[config.mk]
export PLATFORM = asap7
export DESIGN_NAME = localbus_matrix
export DESIGN_NICKNAME = d
export VERILOG_FILES = /design/src/rtl/localbus_matrix.sv
export SDC_FILE = /design/constraint.sdc
export NUM_CORES = 1
export LEC_CHECK = 0
export BUFFER_PORTS_ARGS = -buffer_cell BUFx2_ASAP7_75t_R
export CORE_ASPECT_RATIO = 1.1
export CORE_MARGIN = 1.5
export CORE_UTILIZATION = 42
export CORNER = WC
export DETAILED_ROUTE_END_ITERATION = 12
export MAX_ROUTING_LAYER = M5
export PLACE_DENSITY = 0.78
export SYNTH_ARGS = -nofsm -noshare
export SYNTH_HDL_FRONTEND = slang
export SYNTH_SLANG_ARGS = --single-unit
[constraint.sdc]
# times in ps, capacitances in fF
create_clock -name clk -period 350 [get_ports clk]
set_clock_uncertainty 20 [all_clocks]
set_input_delay 52.5 -clock clk [delete_from_list [all_inputs] [get_ports clk]]
set_output_delay 52.5 -clock clk [all_outputs]
set_load 10 [all_outputs]
[src/rtl/localbus_matrix.sv]
// localbus_matrix: decodes a single-master local bus onto NSLV slave windows.
// Each access is sequenced IDLE -> ACCESS -> RESP with a req/ready handshake.
// Unmapped accesses complete with err=1 straight from IDLE.
// Optional feature macro: LOCALBUS_MATRIX_TIMEOUT_EN adds an ACCESS timeout
// that forces an error response after TIMEOUT cycles without s_ready.
module localbus_matrix #(
    parameter int unsigned          XLEN      = 32,
    parameter int unsigned          NSLV      = 4,
    parameter logic [NSLV*XLEN-1:0] BASE_LIST = {NSLV*XLEN{1'b0}},
    parameter logic [NSLV*XLEN-1:0] MASK_LIST = {NSLV*XLEN{1'b0}},
    parameter int unsigned          TIMEOUT   = 16
) (
    input  logic                 clk,
    input  logic                 rst_n,
    input  logic                 req,
    input  logic [XLEN-1:0]      addr,
    input  logic [XLEN-1:0]      qin,
    input  logic [2:0]           we,
    output logic                 busy,
    output logic                 ready,
    output logic                 err,
    output logic [XLEN-1:0]      qout,
    output logic [NSLV-1:0]      s_sel,
    output logic [XLEN-1:0]      s_addr,
    output logic [XLEN-1:0]      s_wdata,
    output logic [3*NSLV-1:0]    s_we,
    input  logic [XLEN*NSLV-1:0] s_qout,
    input  logic [NSLV-1:0]      s_ready
);

    // Reject configurations that cannot work rather than building them silently.
    if ((TIMEOUT < 2) || (NSLV < 1) || (NSLV > 16)) begin : g_param_check
        $error("localbus_matrix: NSLV must be 1..16 and TIMEOUT >= 2");
    end

    typedef enum logic [1:0] {
        ST_IDLE   = 2'd0,
        ST_ACCESS = 2'd1,
        ST_RESP   = 2'd2
    } state_t;

    state_t              state_r, state_s;
    logic                busy_r, busy_s;
    logic                ready_r, ready_s;
    logic                err_r, err_s;
    logic [XLEN-1:0]     qout_r, qout_s;
    logic [NSLV-1:0]     sel_r, sel_s;
    logic [XLEN-1:0]     s_addr_r, s_addr_s;
    logic [XLEN-1:0]     s_wdata_r, s_wdata_s;
    logic [3*NSLV-1:0]   s_we_r, s_we_s;
    logic [2:0]          we_r, we_s;

    logic                dec_hit_s;
    logic [NSLV-1:0]     dec_sel_s;
    logic [XLEN-1:0]     dec_mask_s;
    logic [3*NSLV-1:0]   we_vec_s;
    logic [XLEN-1:0]     rd_data_s;
    logic                slv_rdy_s;

`ifdef LOCALBUS_MATRIX_TIMEOUT_EN
    localparam int unsigned CNT_W = $clog2(TIMEOUT);
    logic [CNT_W-1:0]    cnt_r, cnt_s;
`endif

    // Window decode on the live request: the lowest matching index wins overlaps.
    always_comb begin
        dec_hit_s  = 1'b0;
        dec_sel_s  = {NSLV{1'b0}};
        dec_mask_s = {XLEN{1'b0}};
        we_vec_s   = {(3*NSLV){1'b0}};
        for (int i = 0; i < NSLV; i++) begin
            if (!dec_hit_s && ((addr & MASK_LIST[i*XLEN +: XLEN]) == BASE_LIST[i*XLEN +: XLEN])) begin
                dec_hit_s         = 1'b1;
                dec_sel_s[i]      = 1'b1;
                dec_mask_s        = MASK_LIST[i*XLEN +: XLEN];
                we_vec_s[3*i +: 3] = we;
            end else begin
                dec_hit_s = dec_hit_s;
            end
        end
    end

    // Read-data mux and completion detect, restricted to the selected slot.
    always_comb begin
        rd_data_s = {XLEN{1'b0}};
        for (int i = 0; i < NSLV; i++) begin
            if (sel_r[i]) begin
                rd_data_s = rd_data_s | s_qout[i*XLEN +: XLEN];
            end else begin
                rd_data_s = rd_data_s;
            end
        end
        slv_rdy_s = |(s_ready & sel_r);
    end

    // Next-state and next-output logic for the access sequencer.
    always_comb begin
        state_s   = state_r;
        busy_s    = busy_r;
        ready_s   = 1'b0;
        err_s     = err_r;
        qout_s    = qout_r;
        sel_s     = sel_r;
        s_addr_s  = s_addr_r;
        s_wdata_s = s_wdata_r;
        s_we_s    = s_we_r;
        we_s      = we_r;
`ifdef LOCALBUS_MATRIX_TIMEOUT_EN
        cnt_s     = cnt_r;
`endif
        case (state_r)
            ST_IDLE: begin
                if (req) begin
                    s_addr_s  = addr & ~dec_mask_s;
                    s_wdata_s = qin;
                    we_s      = we;
                    busy_s    = 1'b1;
                    if (dec_hit_s) begin
                        state_s = ST_ACCESS;
                        sel_s   = dec_sel_s;
                        s_we_s  = we_vec_s;
`ifdef LOCALBUS_MATRIX_TIMEOUT_EN
                        cnt_s   = {CNT_W{1'b0}};
`endif
                    end else begin
                        state_s = ST_RESP;
                        ready_s = 1'b1;
                        err_s   = 1'b1;
                        qout_s  = {XLEN{1'b0}};
                    end
                end else begin
                    state_s = ST_IDLE;
                end
            end
            ST_ACCESS: begin
                if (slv_rdy_s) begin
                    // s_ready wins over a coincident timeout.
                    state_s = ST_RESP;
                    ready_s = 1'b1;
                    err_s   = 1'b0;
                    qout_s  = (we_r == 3'b000) ? rd_data_s : {XLEN{1'b0}};
                    sel_s   = {NSLV{1'b0}};
                    s_we_s  = {(3*NSLV){1'b0}};
`ifdef LOCALBUS_MATRIX_TIMEOUT_EN
                end else if (cnt_r == CNT_W'(TIMEOUT - 1)) begin
                    state_s = ST_RESP;
                    ready_s = 1'b1;
                    err_s   = 1'b1;
                    qout_s  = {XLEN{1'b0}};
                    sel_s   = {NSLV{1'b0}};
                    s_we_s  = {(3*NSLV){1'b0}};
                end else begin
                    cnt_s = cnt_r + CNT_W'(1);
                end
`else
                end else begin
                    state_s = ST_ACCESS;
                end
`endif
            end
            ST_RESP: begin
                state_s = ST_IDLE;
                busy_s  = 1'b0;
            end
            default: begin
                state_s = ST_IDLE;
                busy_s  = 1'b0;
                sel_s   = {NSLV{1'b0}};
                s_we_s  = {(3*NSLV){1'b0}};
            end
        endcase
    end

    // State and output registers with synchronous active-low reset.
    always_ff @(posedge clk) begin
        if (!rst_n) begin
            state_r   <= ST_IDLE;
            busy_r    <= 1'b0;
            ready_r   <= 1'b0;
            err_r     <= 1'b0;
            qout_r    <= {XLEN{1'b0}};
            sel_r     <= {NSLV{1'b0}};
            s_addr_r  <= {XLEN{1'b0}};
            s_wdata_r <= {XLEN{1'b0}};
            s_we_r    <= {(3*NSLV){1'b0}};
            we_r      <= 3'b000;
`ifdef LOCALBUS_MATRIX_TIMEOUT_EN
            cnt_r     <= {CNT_W{1'b0}};
`endif
        end else begin
            state_r   <= state_s;
            busy_r    <= busy_s;
            ready_r   <= ready_s;
            err_r     <= err_s;
            qout_r    <= qout_s;
            sel_r     <= sel_s;
            s_addr_r  <= s_addr_s;
            s_wdata_r <= s_wdata_s;
            s_we_r    <= s_we_s;
            we_r      <= we_s;
`ifdef LOCALBUS_MATRIX_TIMEOUT_EN
            cnt_r     <= cnt_s;
`endif
        end
    end

    assign busy    = busy_r;
    assign ready   = ready_r;
    assign err     = err_r;
    assign qout    = qout_r;
    assign s_sel   = sel_r;
    assign s_addr  = s_addr_r;
    assign s_wdata = s_wdata_r;
    assign s_we    = s_we_r;

endmodule
==> Yosys cells after proc, flatten, opt, wreduce, memory -nomap -nowiden <==
Cells that the tools add are included.
{ "classes": {"n_eq_ne": 4, "muxes": 17, "bitwise": 6, "reduce_logical": 8} }
{ "op_table": {"columns": ["cell", "n"], "rows": [
  ["32-bit 2-to-1 mux", 5],
  ["32-bit OR", 3],
  ["12-bit one-hot mux with 3 select lines", 1],
  ["12-bit 2-to-1 mux", 2],
  ["4-bit one-hot mux with 3 select lines", 1],
  ["4-bit 2-to-1 mux", 2],
  ["2-bit AND reduction", 4],
  ["4-bit AND", 1],
  ["2-bit != test, second input constant", 2],
  ["2-bit one-hot mux with 2 select lines", 1],
  ["4-bit OR reduction", 1],
  ["3-bit zero test", 1],
  ["1-bit 2-to-1 mux", 3],
  ["3-bit AND reduction", 1],
  ["2-bit by 1-bit equality test with 1-bit output, second input constant", 1],
  ["2-bit equality test, second input constant", 1],
  ["2-bit zero test", 1],
  ["2-bit 2-to-1 mux", 1],
  ["1-bit inverter", 2],
  ["1-bit one-hot mux with 2 select lines", 1]
]} }
{ "totals": {"reg_bits": 119, "in_bits": 202, "output_inout_bits": 115, "wordCells": 44} }

==> Depth between registers and ports, before layout <==
Gate-level depths: netlist of the first run.
{ "depth": {"depth_word": 8, "depth_mapped": 7} }

==> Least setup slack after synthesis of the first run <==
Ideal clock, no wire load.
{ "synth_timing": {"path_type": "reg2reg", "start": "register sel_r[0] (netlist: s_sel[0])", "end": "register qout_r[0] (netlist: qout[0])", "setup_ps": 27.3, "arrival_ps": 371.8, "t_required_ps": 302.7, "path_slack_ps": -69.1, "path_stages_with_launch": 7, "synth_period_minus_slack_ps": 419.1, "path_cell_list": "DFFHQNx1 -> INVx4 -> AND4x1 -> AND5x2 -> BUFx6f -> AO32x1 -> BUFx3"} }
{ "synth_via": {"elab_chain_len": 8, "elab_cells_between_ends": 11, "classes_between": "mux (5); bitwise (4); reduce/logical (2)"} }
{ "synth_lines": {"columns": ["element", "line_no", "source"], "rows": [
  ["from (decl)", "47", "logic [NSLV-1:0] sel_r, sel_s;"],
  ["from (signal assigned)", "182", "sel_r <= {NSLV{1'b0}};"],
  ["from (signal assigned)", "196", "sel_r <= sel_s;"],
  ["32-bit 2-to-1 mux", "87", "if (sel_r[i]) begin"],
  ["32-bit OR", "88", "rd_data_s = rd_data_s | s_qout[i*XLEN +: XLEN];"],
  ["32-bit 2-to-1 mux", "87", null],
  ["32-bit OR", "88", null],
  ["32-bit 2-to-1 mux", "87", null],
  ["32-bit OR", "88", null],
  ["32-bit 2-to-1 mux", "87", null],
  ["32-bit 2-to-1 mux", "141", "qout_s = (we_r == 3'b000) ? rd_data_s : {XLEN{1'b0}};"],
  ["to (signal assigned)", "181", "qout_r <= {XLEN{1'b0}};"],
  ["to (signal assigned)", "195", "qout_r <= qout_s;"],
  ["to (decl)", "46", "logic [XLEN-1:0] qout_r, qout_s;"]
]} }
Several ways; a longest one is shown, not always the timed one.
A chain may end at the register's enable or synchronous reset.

==> Worst setup path in the final report of the first run <==
{ "layout_timing": {"start": "register sel_r[0] (netlist: s_sel[0])", "end": "register qout_r[12] (netlist: qout[12])"} }
Same word-level chain as after synthesis.

==> impl_metrics.env, run 1 <==
export IMPL_yosysTopAreaCell="DFFHQNx1"
export IMPL_fmax_mhz=2743
export IMPL_synth_seq_cells=107
export IMPL_r2r_start="s_sel[0]"
export IMPL_hold_viol=0
export IMPL_syn_area_um2=75.51
export IMPL_io_pins=317
export IMPL_rsz0062_at_grt="true"
export IMPL_critPathMaxFanout=14
export IMPL_relSlewSlack_pct=64.77
export IMPL_numCtsBuffers=9
export IMPL_place_congestion=0.5942
export IMPL_routed_wl_m3_um=666
export IMPL_power_leakage_uw=1.210
export IMPL_die_area_um2=269.3
export IMPL_finalMaxSlewViolations=0
export IMPL_postSynthAreaPerCell_um2=0.1297
export IMPL_synth_most_common_cell="DFFHQNx1"
export IMPL_place_ws_ps=-4.903
export IMPL_ys_seq_area_share_pct=41.32
export IMPL_r2r_cells=5
export IMPL_dpl_cell_count=777
export IMPL_syn_to_final_growth_pct=16.39
export IMPL_cp_arrival_ps=419
export IMPL_path_clk_slew_ps=44
export IMPL_synthTopCellsByArea="DFFHQNx1, BUFx6f, OA211x2, OR2x2, INVx1"
export IMPL_initial_core_util_pct=43.03
export IMPL_drtIter0Drc=183
export IMPL_final_util_pct=50.08
export IMPL_first_global_vias=4971
export IMPL_ctsRootBufferMaster="BUFx4"
export IMPL_cts_buffer_depth=2
export IMPL_cts_tree="built"
export IMPL_wirelength_m2_um=623
export IMPL_hpwlAfterDp_um=1147
export IMPL_dr_pass1_iters=2
export IMPL_yosys_most_used_dff="DFFHQNx1"
export IMPL_fin_nets=960
export IMPL_ys_types=22
export IMPL_fin_ws_ps=-14.58
export IMPL_ys_warn_count=1
export IMPL_finalSetupTns_ps=-398.6
export IMPL_grt_max_degree=39
export IMPL_portBuffers=204
export IMPL_drive_above_1_share_pct=65.22
export IMPL_drtAntennaViolNets=0
export IMPL_fin_crit_sh_pct=104.2
export IMPL_vias=5176
export IMPL_drc=0
export IMPL_wire_per_inst_um=1.925
export IMPL_overflow=0
export IMPL_worstMarginPinSlew_ps=112.7
export IMPL_hold_path_class="in2reg"
export IMPL_fillCellCount=837
export IMPL_whs_path_depth=2
export IMPL_clock_latency_ps=97
export IMPL_rows=51
export IMPL_final_cell_count_no_fill=864
export IMPL_r2r_slack_ps=-15
export IMPL_antenna_cells=0
export IMPL_path_class="reg2reg"
export IMPL_viasPerCell=5.991
export IMPL_holdPathEnd="qout[18]"
export IMPL_numClockSinks=107
export IMPL_setup_viol=77
export IMPL_synth_top_cell_area_share_pct=41.32
export IMPL_drv_cap=0
export IMPL_timing_rr_end="qout[12]"
export IMPL_synthArstFlopShare_pct=0
export IMPL_core_um2=175.5
export IMPL_cts_max_level=3
export IMPL_period_needed_ps=364.6
export IMPL_ir_drop_v=0.002127
export IMPL_die_x_um=15.78
export IMPL_grt_pass1_wl_um=2468
export IMPL_holdCritStartpoint="rst_n"
export IMPL_violations="negative setup slack"
export IMPL_wl_m4_um=221
export IMPL_cp_data_required_time_ps=404
export IMPL_status="finished with violations"
export IMPL_routed_wl_um=1663
export IMPL_cellPowerDensity_nw_per_um2=7381
export IMPL_end_kind="register"
export IMPL_grt_usage_pct=9.500
export IMPL_netlist_top_cells_count="DFFHQNx1, INVx1, OA211x2, BUFx6f, OR2x2"
export IMPL_startpoint_type="register"
export IMPL_die_h_um=17.06
export IMPL_totalPowerFinal_uw=648.7
export IMPL_syn_inst=582
export IMPL_top_layer="M5"
## worst max path at each step
stage,from,to,cells after the start
finish,s_sel[0],qout[12],5
global route,s_sel[0],qout[12],5
CTS,s_sel[0],qout[16],5
detailed placement,s_sel[0],qout[29],5
global placement,s_sel[0],qout[29],5
floorplan,s_sel[0],qout[0],6
## power breakdown
| part | total (µW) | internal, µW | switching (µW) |
|---|---|---|---|
| clock network | 162 | 72.8 | 89.0 |
| registers | 308 | 303 | 4.72 |
| logic | 178 | 69.6 | 108 |
## registers in the layout, summed over array words and instances, names as in the netlist
register	flops
busy	1
qout	32
ready	1
s_addr	32
s_sel	1
s_wdata	32
s_we	3
state_r	2
we_r	3
## per-layer routing
metal | up-vias | GRT usage, %
M7 | - | -
M5 | 0 | 4.477
M1 | 2086 | -
M4 | 131 | 4.281
M2 | 2606 | 15.44
M3 | 353 | 12.23
M6 | 0 | -
## cell families (layout without fill, tap and decap cells)
kind of cell,count (synthesis),after routing,share of synthesized area (%)
compound gates,110,110,16.72
buf+inv,251,419,28.48
flops,107,107,41.32
other cells,1,13,0.05793
simple gates,113,113,13.42
## per-stage QoR
step	hold WS, ps	area (µm²)
after floorplan	65.34	76.11
after global placement	73.96	79.45
after detailed placement	74.48	79.45
after CTS	1.330	86.66
after global routing	-0.1583	87.89
final	5.593	87.89
## cells in the final DEF (no fill, tap or decap), drive strengths merged
cell    instances
BUF           313
DFFHQN        107
INV           106
OA211          65
OR2            64
AND2           38
AO32           32
TIELO          13
OA21           12
NOR2            3
AND4            2
OR3             2
AND5            1
OR4             1
NAND2           1
AND3            1
AO21            1
## what timing repair did
item	CTS	global route
hold buffers	67	1
setup buffers	0	1
gates cloned	1	2
hold endpoints to repair	38	1
pin swaps	20	3
gates resized for setup	12	55
endpoints found under the setup margin	71	151
## final cells by class
class / instances / area [µm²] / area share, %
tie: 13 / 0.5686 / 0.6470
sequential: 107 / 31.20 / 35.50
multi-input combinational: 223 / 22.89 / 26.05
tap: 102 / 2.974 / 3.384
timing repair buffer: 298 / 23.77 / 27.04
inverter: 106 / 4.695 / 5.342
clock buffer: 15 / 1.793 / 2.040
## critical path, cell delays in order (launching register included)
cell and delay [ps]:
DFFHQNx1 102, INVx4 17, AND4x1 54, AND5x2 65, BUFx6f 41, AO32x1 40
Note: power is estimated with default switching activity, not from simulation.
==> run 2, diff against run 1 <==
==> constraint.sdc (replaced) <==
# times in ps, capacitances in fF
create_clock -name clk -period 330 [get_ports clk]
set_clock_uncertainty 20 [all_clocks]
set_input_delay 49.5 -clock clk [delete_from_list [all_inputs] [get_ports clk]]
set_output_delay 49.5 -clock clk [all_outputs]
set_load 10 [all_outputs]
==> impl_metrics.env, run 2 (same netlist as run 1, synthesis figures left out) <==
export IMPL_status="finished with violations"
export IMPL_violations="negative setup slack"
export IMPL_routed_wl_um=1834
export IMPL_startpoint_type="register"
export IMPL_routed_wl_m3_um=839
export IMPL_drtIter0Drc=93
export IMPL_drc=0
export IMPL_numCtsBuffers=9
export IMPL_wire_per_inst_um=2.009
export IMPL_critical_path_max_stage_delay_ps=95
export IMPL_crit_slowest_cell="DFFHQNx1"
export IMPL_io_pins=317
export IMPL_swShare_pct=29.35
export IMPL_fin_ws_ps=-35.88
export IMPL_hold_path_class="in2reg"
export IMPL_power_leakage_uw=1.631
export IMPL_layout_common_cells="BUFx2, BUFx6f, DFFHQNx1"
export IMPL_grt_usage_pct=9.646
export IMPL_path_class="reg2reg"
export IMPL_fin_nets=1009
export IMPL_die_area_um2=269.3
export IMPL_hpwlAfterDp_um=1165
export IMPL_viasPerCell=6.047
export IMPL_cp_num_buf_inv=2
export IMPL_final_area_um2=99.80
export IMPL_antenna_cells=0
export IMPL_initial_core_util_pct=43.03
export IMPL_numClockSinks=107
export IMPL_syn_to_final_growth_pct=32.17
export IMPL_hold_viol=0
export IMPL_p_sw_uw=226.1
export IMPL_critPathTopFamily="simple AND/OR/NAND/NOR gates"
export IMPL_cp_data_required_time_ps=406
export IMPL_setup_viol=104
export IMPL_path_clk_slew_ps=46
export IMPL_rsz0062_at_grt="true"
export IMPL_core_um2=175.5
export IMPL_place_congestion=0.5977
export IMPL_fmax_mhz=2733
export IMPL_relSlewSlack_pct=74.84
export IMPL_cp_arrival_ps=442
export IMPL_grt_pass1_wl_um=2511
export IMPL_finalMaxSlewViolations=0
export IMPL_fin_crit_sh_pct=110.9
export IMPL_cts_tree="built"
export IMPL_drtAntennaViolNets=0
export IMPL_die_x_um=15.78
export IMPL_first_global_vias=5074
export IMPL_critPathMaxFanout=26
export IMPL_place_area_um2=80.06
export IMPL_cellPowerDensity_nw_per_um2=7718
export IMPL_vias=5521
export IMPL_pwr_share_comb_pct=29.1
export IMPL_drive_above_1_share_pct=71.89
export IMPL_worstMarginPinSlew_ps=80.53
export IMPL_power_internal_uw=542.6
export IMPL_wirelength_m2_um=621
export IMPL_portBuffers=204
export IMPL_end_kind="register"
export IMPL_cts_max_level=3
export IMPL_wl_m4_um=231
export IMPL_ir_drop_v=0.002780
export IMPL_die_h_um=17.06
export IMPL_rows=51
export IMPL_period_needed_ps=365.9
export IMPL_top_layer="M5"
export IMPL_power_share_clock_pct=28.3
export IMPL_cts_buffer_depth=2
export IMPL_ctsRootBufferMaster="BUFx4"
export IMPL_clock_latency_ps=98
export IMPL_grt_max_degree=39
export IMPL_overflow=0
export IMPL_final_common_cell="BUFx2"
export IMPL_drv_cap=0
export IMPL_hold_slack_ps=7.291
export IMPL_dr_pass1_iters=4
export IMPL_crit_path_cell_trace="INVx2 > OR3x2 > BUFx12f > OR2x2 > OA211x2"
export IMPL_seq_power_share_pct=42.6
-- run 2: final timing paths --
check / endpoint / start / slack (ps) / cells after the start
min reg2reg: we_r[2] / we_r[2] / 96 / 2
max: s_addr[23] / state_r[0] / -36 / 5
min: s_addr[28] / addr[28] / 7 / 3
max reg2reg: s_addr[23] / state_r[0] / -36 / 5
-- run 2: repair_timing --
| action | in CTS | in global routing |
|---|---|---|
| setup endpoints to repair | 198 | 204 |
| resized for setup | 116 | 245 |
| hold buffers | 68 | 33 |
| setup buffers | 2 | 8 |
| gates cloned | 2 | 3 |
| pin swaps | 1 | 0 |
| endpoints found under the hold margin | 38 | 35 |
-- run 2: routing by layer --
| layer | GRT usage [%] | vias up |
|---|---|---|
| M1 | - | 2184 |
| M2 | 14.51 | 2791 |
| M3 | 13.59 | 417 |
| M4 | 4.414 | 129 |
| M5 | 4.218 | 0 |
| M6 | - | 0 |
| M7 | - | - |
-- run 2: power groups by stage --
stage	registers (µW)	logic (µW)	clock network [µW]
finish	328	224	218
global route	329	231	229
CTS	327	195	221
detailed placement	340	174	0
global placement	340	173	0
floorplan	340	175	0
-- run 2: worst register-to-register path: stages (launching register included) --
cell and delay (ps):
DFFHQNx1 95, INVx2 20, OR3x2 85, BUFx12f 49
OR2x2 43, OA211x2 54
-- run 2: stage by stage --
| stage | setup TNS, ps | power [µW] | cells | utilization, % | setup slack (ps) |
|---|---|---|---|---|---|
| 3_3_place_gp | -1035 | 512.9 | 782 | 45.62 | -19.53 |
| 6_report | -2798 | 770.3 | 913 | 56.87 | -35.88 |
| 4_1_cts | -2082 | 743.2 | 869 | 51.19 | -29.70 |
| 5_1_grt | -3964 | 789.2 | 913 | 56.87 | -45.26 |
| 3_5_place_dp | -1018 | 513.7 | 782 | 45.62 | -21.61 |
| 2_1_floorplan | -5734 | 514.6 | 594 | - | -78.19 |
-- run 2: final cells by class --
| cell class | instances | area [µm²] |
|---|---|---|
| fillers | 748 | 75.68 |
| tie cells | 13 | 0.5686 |
| clock buffers | 15 | 2.522 |
| flip-flops and latches | 107 | 31.20 |
| well taps | 102 | 2.974 |
| multi-input cells | 223 | 22.79 |
| inverters | 106 | 5.234 |
| repair buffers | 347 | 34.51 |
==> run 3, diff against run 2 <==
--- a/config.mk
+++ b/config.mk
@@ -8,11 +8,12 @@
 export BUFFER_PORTS_ARGS = -buffer_cell BUFx2_ASAP7_75t_R
 export CORE_ASPECT_RATIO = 1.1
 export CORE_MARGIN = 1.5
-export CORE_UTILIZATION = 42
+export CORE_UTILIZATION = 43
 export CORNER = WC
+export CTS_BUF_LIST = BUFx8_ASAP7_75t_R
 export DETAILED_ROUTE_END_ITERATION = 12
 export MAX_ROUTING_LAYER = M5
-export PLACE_DENSITY = 0.78
+export PLACE_DENSITY = 0.79
 export SYNTH_ARGS = -nofsm -noshare
 export SYNTH_HDL_FRONTEND = slang
 export SYNTH_SLANG_ARGS = --single-unit
==> impl_metrics.env, run 3 (same netlist as run 1, synthesis figures left out) <==
export IMPL_status="finished with violations"
export IMPL_violations="negative setup slack"
export IMPL_drc=0
export IMPL_place_area_um2=79.33
export IMPL_relSlewSlack_pct=65.89
export IMPL_routed_wl_um=1586
export IMPL_setup_viol=97
export IMPL_power_leakage_uw=1.152
export IMPL_critical_path_max_stage_delay_ps=98
export IMPL_drive_above_1_share_pct=63.65
export IMPL_finalSetupTns_ps=-1773
export IMPL_cp_data_required_time_ps=368
export IMPL_antenna_cells=0
export IMPL_critPathTopFamily="simple AND/OR/NAND/NOR gates"
export IMPL_cp_arrival_ps=397
export IMPL_numCtsBuffers=9
export IMPL_worstMarginPinSlew_ps=109.1
export IMPL_path_class="reg2reg"
export IMPL_io_pins=317
export IMPL_grt_usage_pct=9.153
export IMPL_hpwlAfterDp_um=1147
export IMPL_fin_ws_ps=-29.06
export IMPL_power_internal_uw=498.7
export IMPL_grt_pass1_wl_um=2362
export IMPL_fin_nets=926
export IMPL_cellPowerDensity_nw_per_um2=8400
export IMPL_die_x_um=15.63
export IMPL_ir_drop_v=0.002681
export IMPL_critPathMaxFanout=10
export IMPL_fin_crit_sh_pct=108.8
export IMPL_hold_viol=0
export IMPL_drv_cap=0
export IMPL_rows=51
export IMPL_rsz0062_at_grt="true"
export IMPL_p_sw_uw=217.6
export IMPL_portBuffers=204
export IMPL_wl_m4_um=241
export IMPL_place_ws_ps=-28.59
export IMPL_syn_to_final_growth_pct=13.11
export IMPL_dr_pass1_iters=4
export IMPL_cts_max_level=3
export IMPL_cts_tree="built"
export IMPL_grt_max_degree=57
export IMPL_vias=5019
export IMPL_pwr_share_comb_pct=25.2
export IMPL_routed_wl_m3_um=635
export IMPL_path_clk_slew_ps=30
export IMPL_power_share_clock_pct=28.9
export IMPL_fillCellCount=883
export IMPL_final_util_pct=49.30
export IMPL_first_global_vias=4759
export IMPL_startpoint_type="register"
export IMPL_place_congestion=0.6030
export IMPL_final_area_um2=85.41
export IMPL_wire_per_inst_um=1.909
export IMPL_crit_path_cell_trace="INVx4 > AND4x1 > AND5x2 > BUFx6f > AO32x1"
export IMPL_seq_power_share_pct=45.9
export IMPL_hold_path_class="in2reg"
export IMPL_totalPowerFinal_uw=717.5
export IMPL_swShare_pct=30.33
export IMPL_die_area_um2=264.2
export IMPL_core_um2=173.3
export IMPL_ctsRootBufferMaster="BUFx8"
export IMPL_drtAntennaViolNets=0
export IMPL_clock_latency_ps=78
export IMPL_initial_core_util_pct=43.58
export IMPL_r2r_slack_ps=-29
export IMPL_finalMaxSlewViolations=0
export IMPL_end_kind="register"
export IMPL_crit_slowest_cell="DFFHQNx1"
export IMPL_viasPerCell=6.040
export IMPL_cts_buffer_depth=2
export IMPL_cp_num_buf_inv=2
export IMPL_wirelength_m2_um=578
export IMPL_overflow=0
export IMPL_die_h_um=16.90
export IMPL_fmax_mhz=2785
export IMPL_period_needed_ps=359.1
export IMPL_final_common_cell="BUFx2"
export IMPL_layout_common_cells="BUFx2, DFFHQNx1, INVx1"
export IMPL_drtIter0Drc=160
export IMPL_numClockSinks=107
-- run 3: changes by cell type in the layout (fill, tap and decap cells not counted), moves of 3 or more --
cell / delta
BUFx6f: -100
INVx1: +37
INVx2: -37
BUFx2: +18
BUFx8: +13
BUFx4: -9
BUFx3: +4
BUFx4f: -4
BUFx10: -3
BUFx12f: -3
-- run 3: timing repair --
| action | 4_1_cts | 5_1_grt |
|---|---|---|
| hold buffers | 32 | 0 |
| endpoints found under the hold margin | 32 | 0 |
| resized for setup | 15 | 7 |
| pin swaps | 0 | 3 |
| setup endpoints to repair | 104 | 97 |
| setup buffers | 0 | 2 |
| cloned | 2 | 2 |
-- run 3: path summary, 6_finish.rpt --
| path | from | endpoint | cells past startpoint |
|---|---|---|---|
| max | s_sel[0] | qout[25] | 5 |
| min | s_qout[4] | qout[4] | 3 |
| max reg2reg | s_sel[0] | qout[25] | 5 |
| min reg2reg | s_addr[28] | s_addr[28] | 2 |
-- run 3: power groups by stage --
stage          Combinational [µW]  Sequential [µW]  Clock, µW
6_report                      181              329        207
5_1_grt                       187              330        220
4_1_cts                       180              329        211
3_5_place_dp                  172              340          0
3_3_place_gp                  171              340          0
2_1_floorplan                 175              340          0
-- run 3: tightest hold or removal path: cells and delay by family --
kind	cells	cell delay, ps
buf+inv	2	50
compound gates	1	33
-- run 3: area by class of cell --
cell class | instances | area, µm² | area share, %
Sequential cell | 107 | 31.20 | 36.53
Clock buffer | 13 | 2.274 | 2.663
Clock inverter | 3 | 0.2333 | 0.2731
Inverter | 106 | 4.695 | 5.497
Multi-Input combinational cell | 223 | 22.89 | 26.80
Tap cell | 102 | 2.974 | 3.482
Tie cell | 13 | 0.5686 | 0.6658
Timing Repair Buffer | 264 | 20.57 | 24.09
-- run 3: layer usage --
| layer | track usage, % | share of wire, % |
|---|---|---|
| M2 | 14.23 | 36 |
| M3 | 11.99 | 40 |
| M4 | 5.278 | 15 |
| M7 | - | 0 |
| M6 | - | 0 |
| M5 | 3.548 | 8.2 |
-- run 3: metrics by stage --
step | std cells | hold WS, ps
floorplan | 594 | 62.34
global placement | 777 | 71.02
detailed placement | 777 | 71.45
CTS | 827 | 6.068
global route | 831 | 5.273
finish | 831 | 10.48
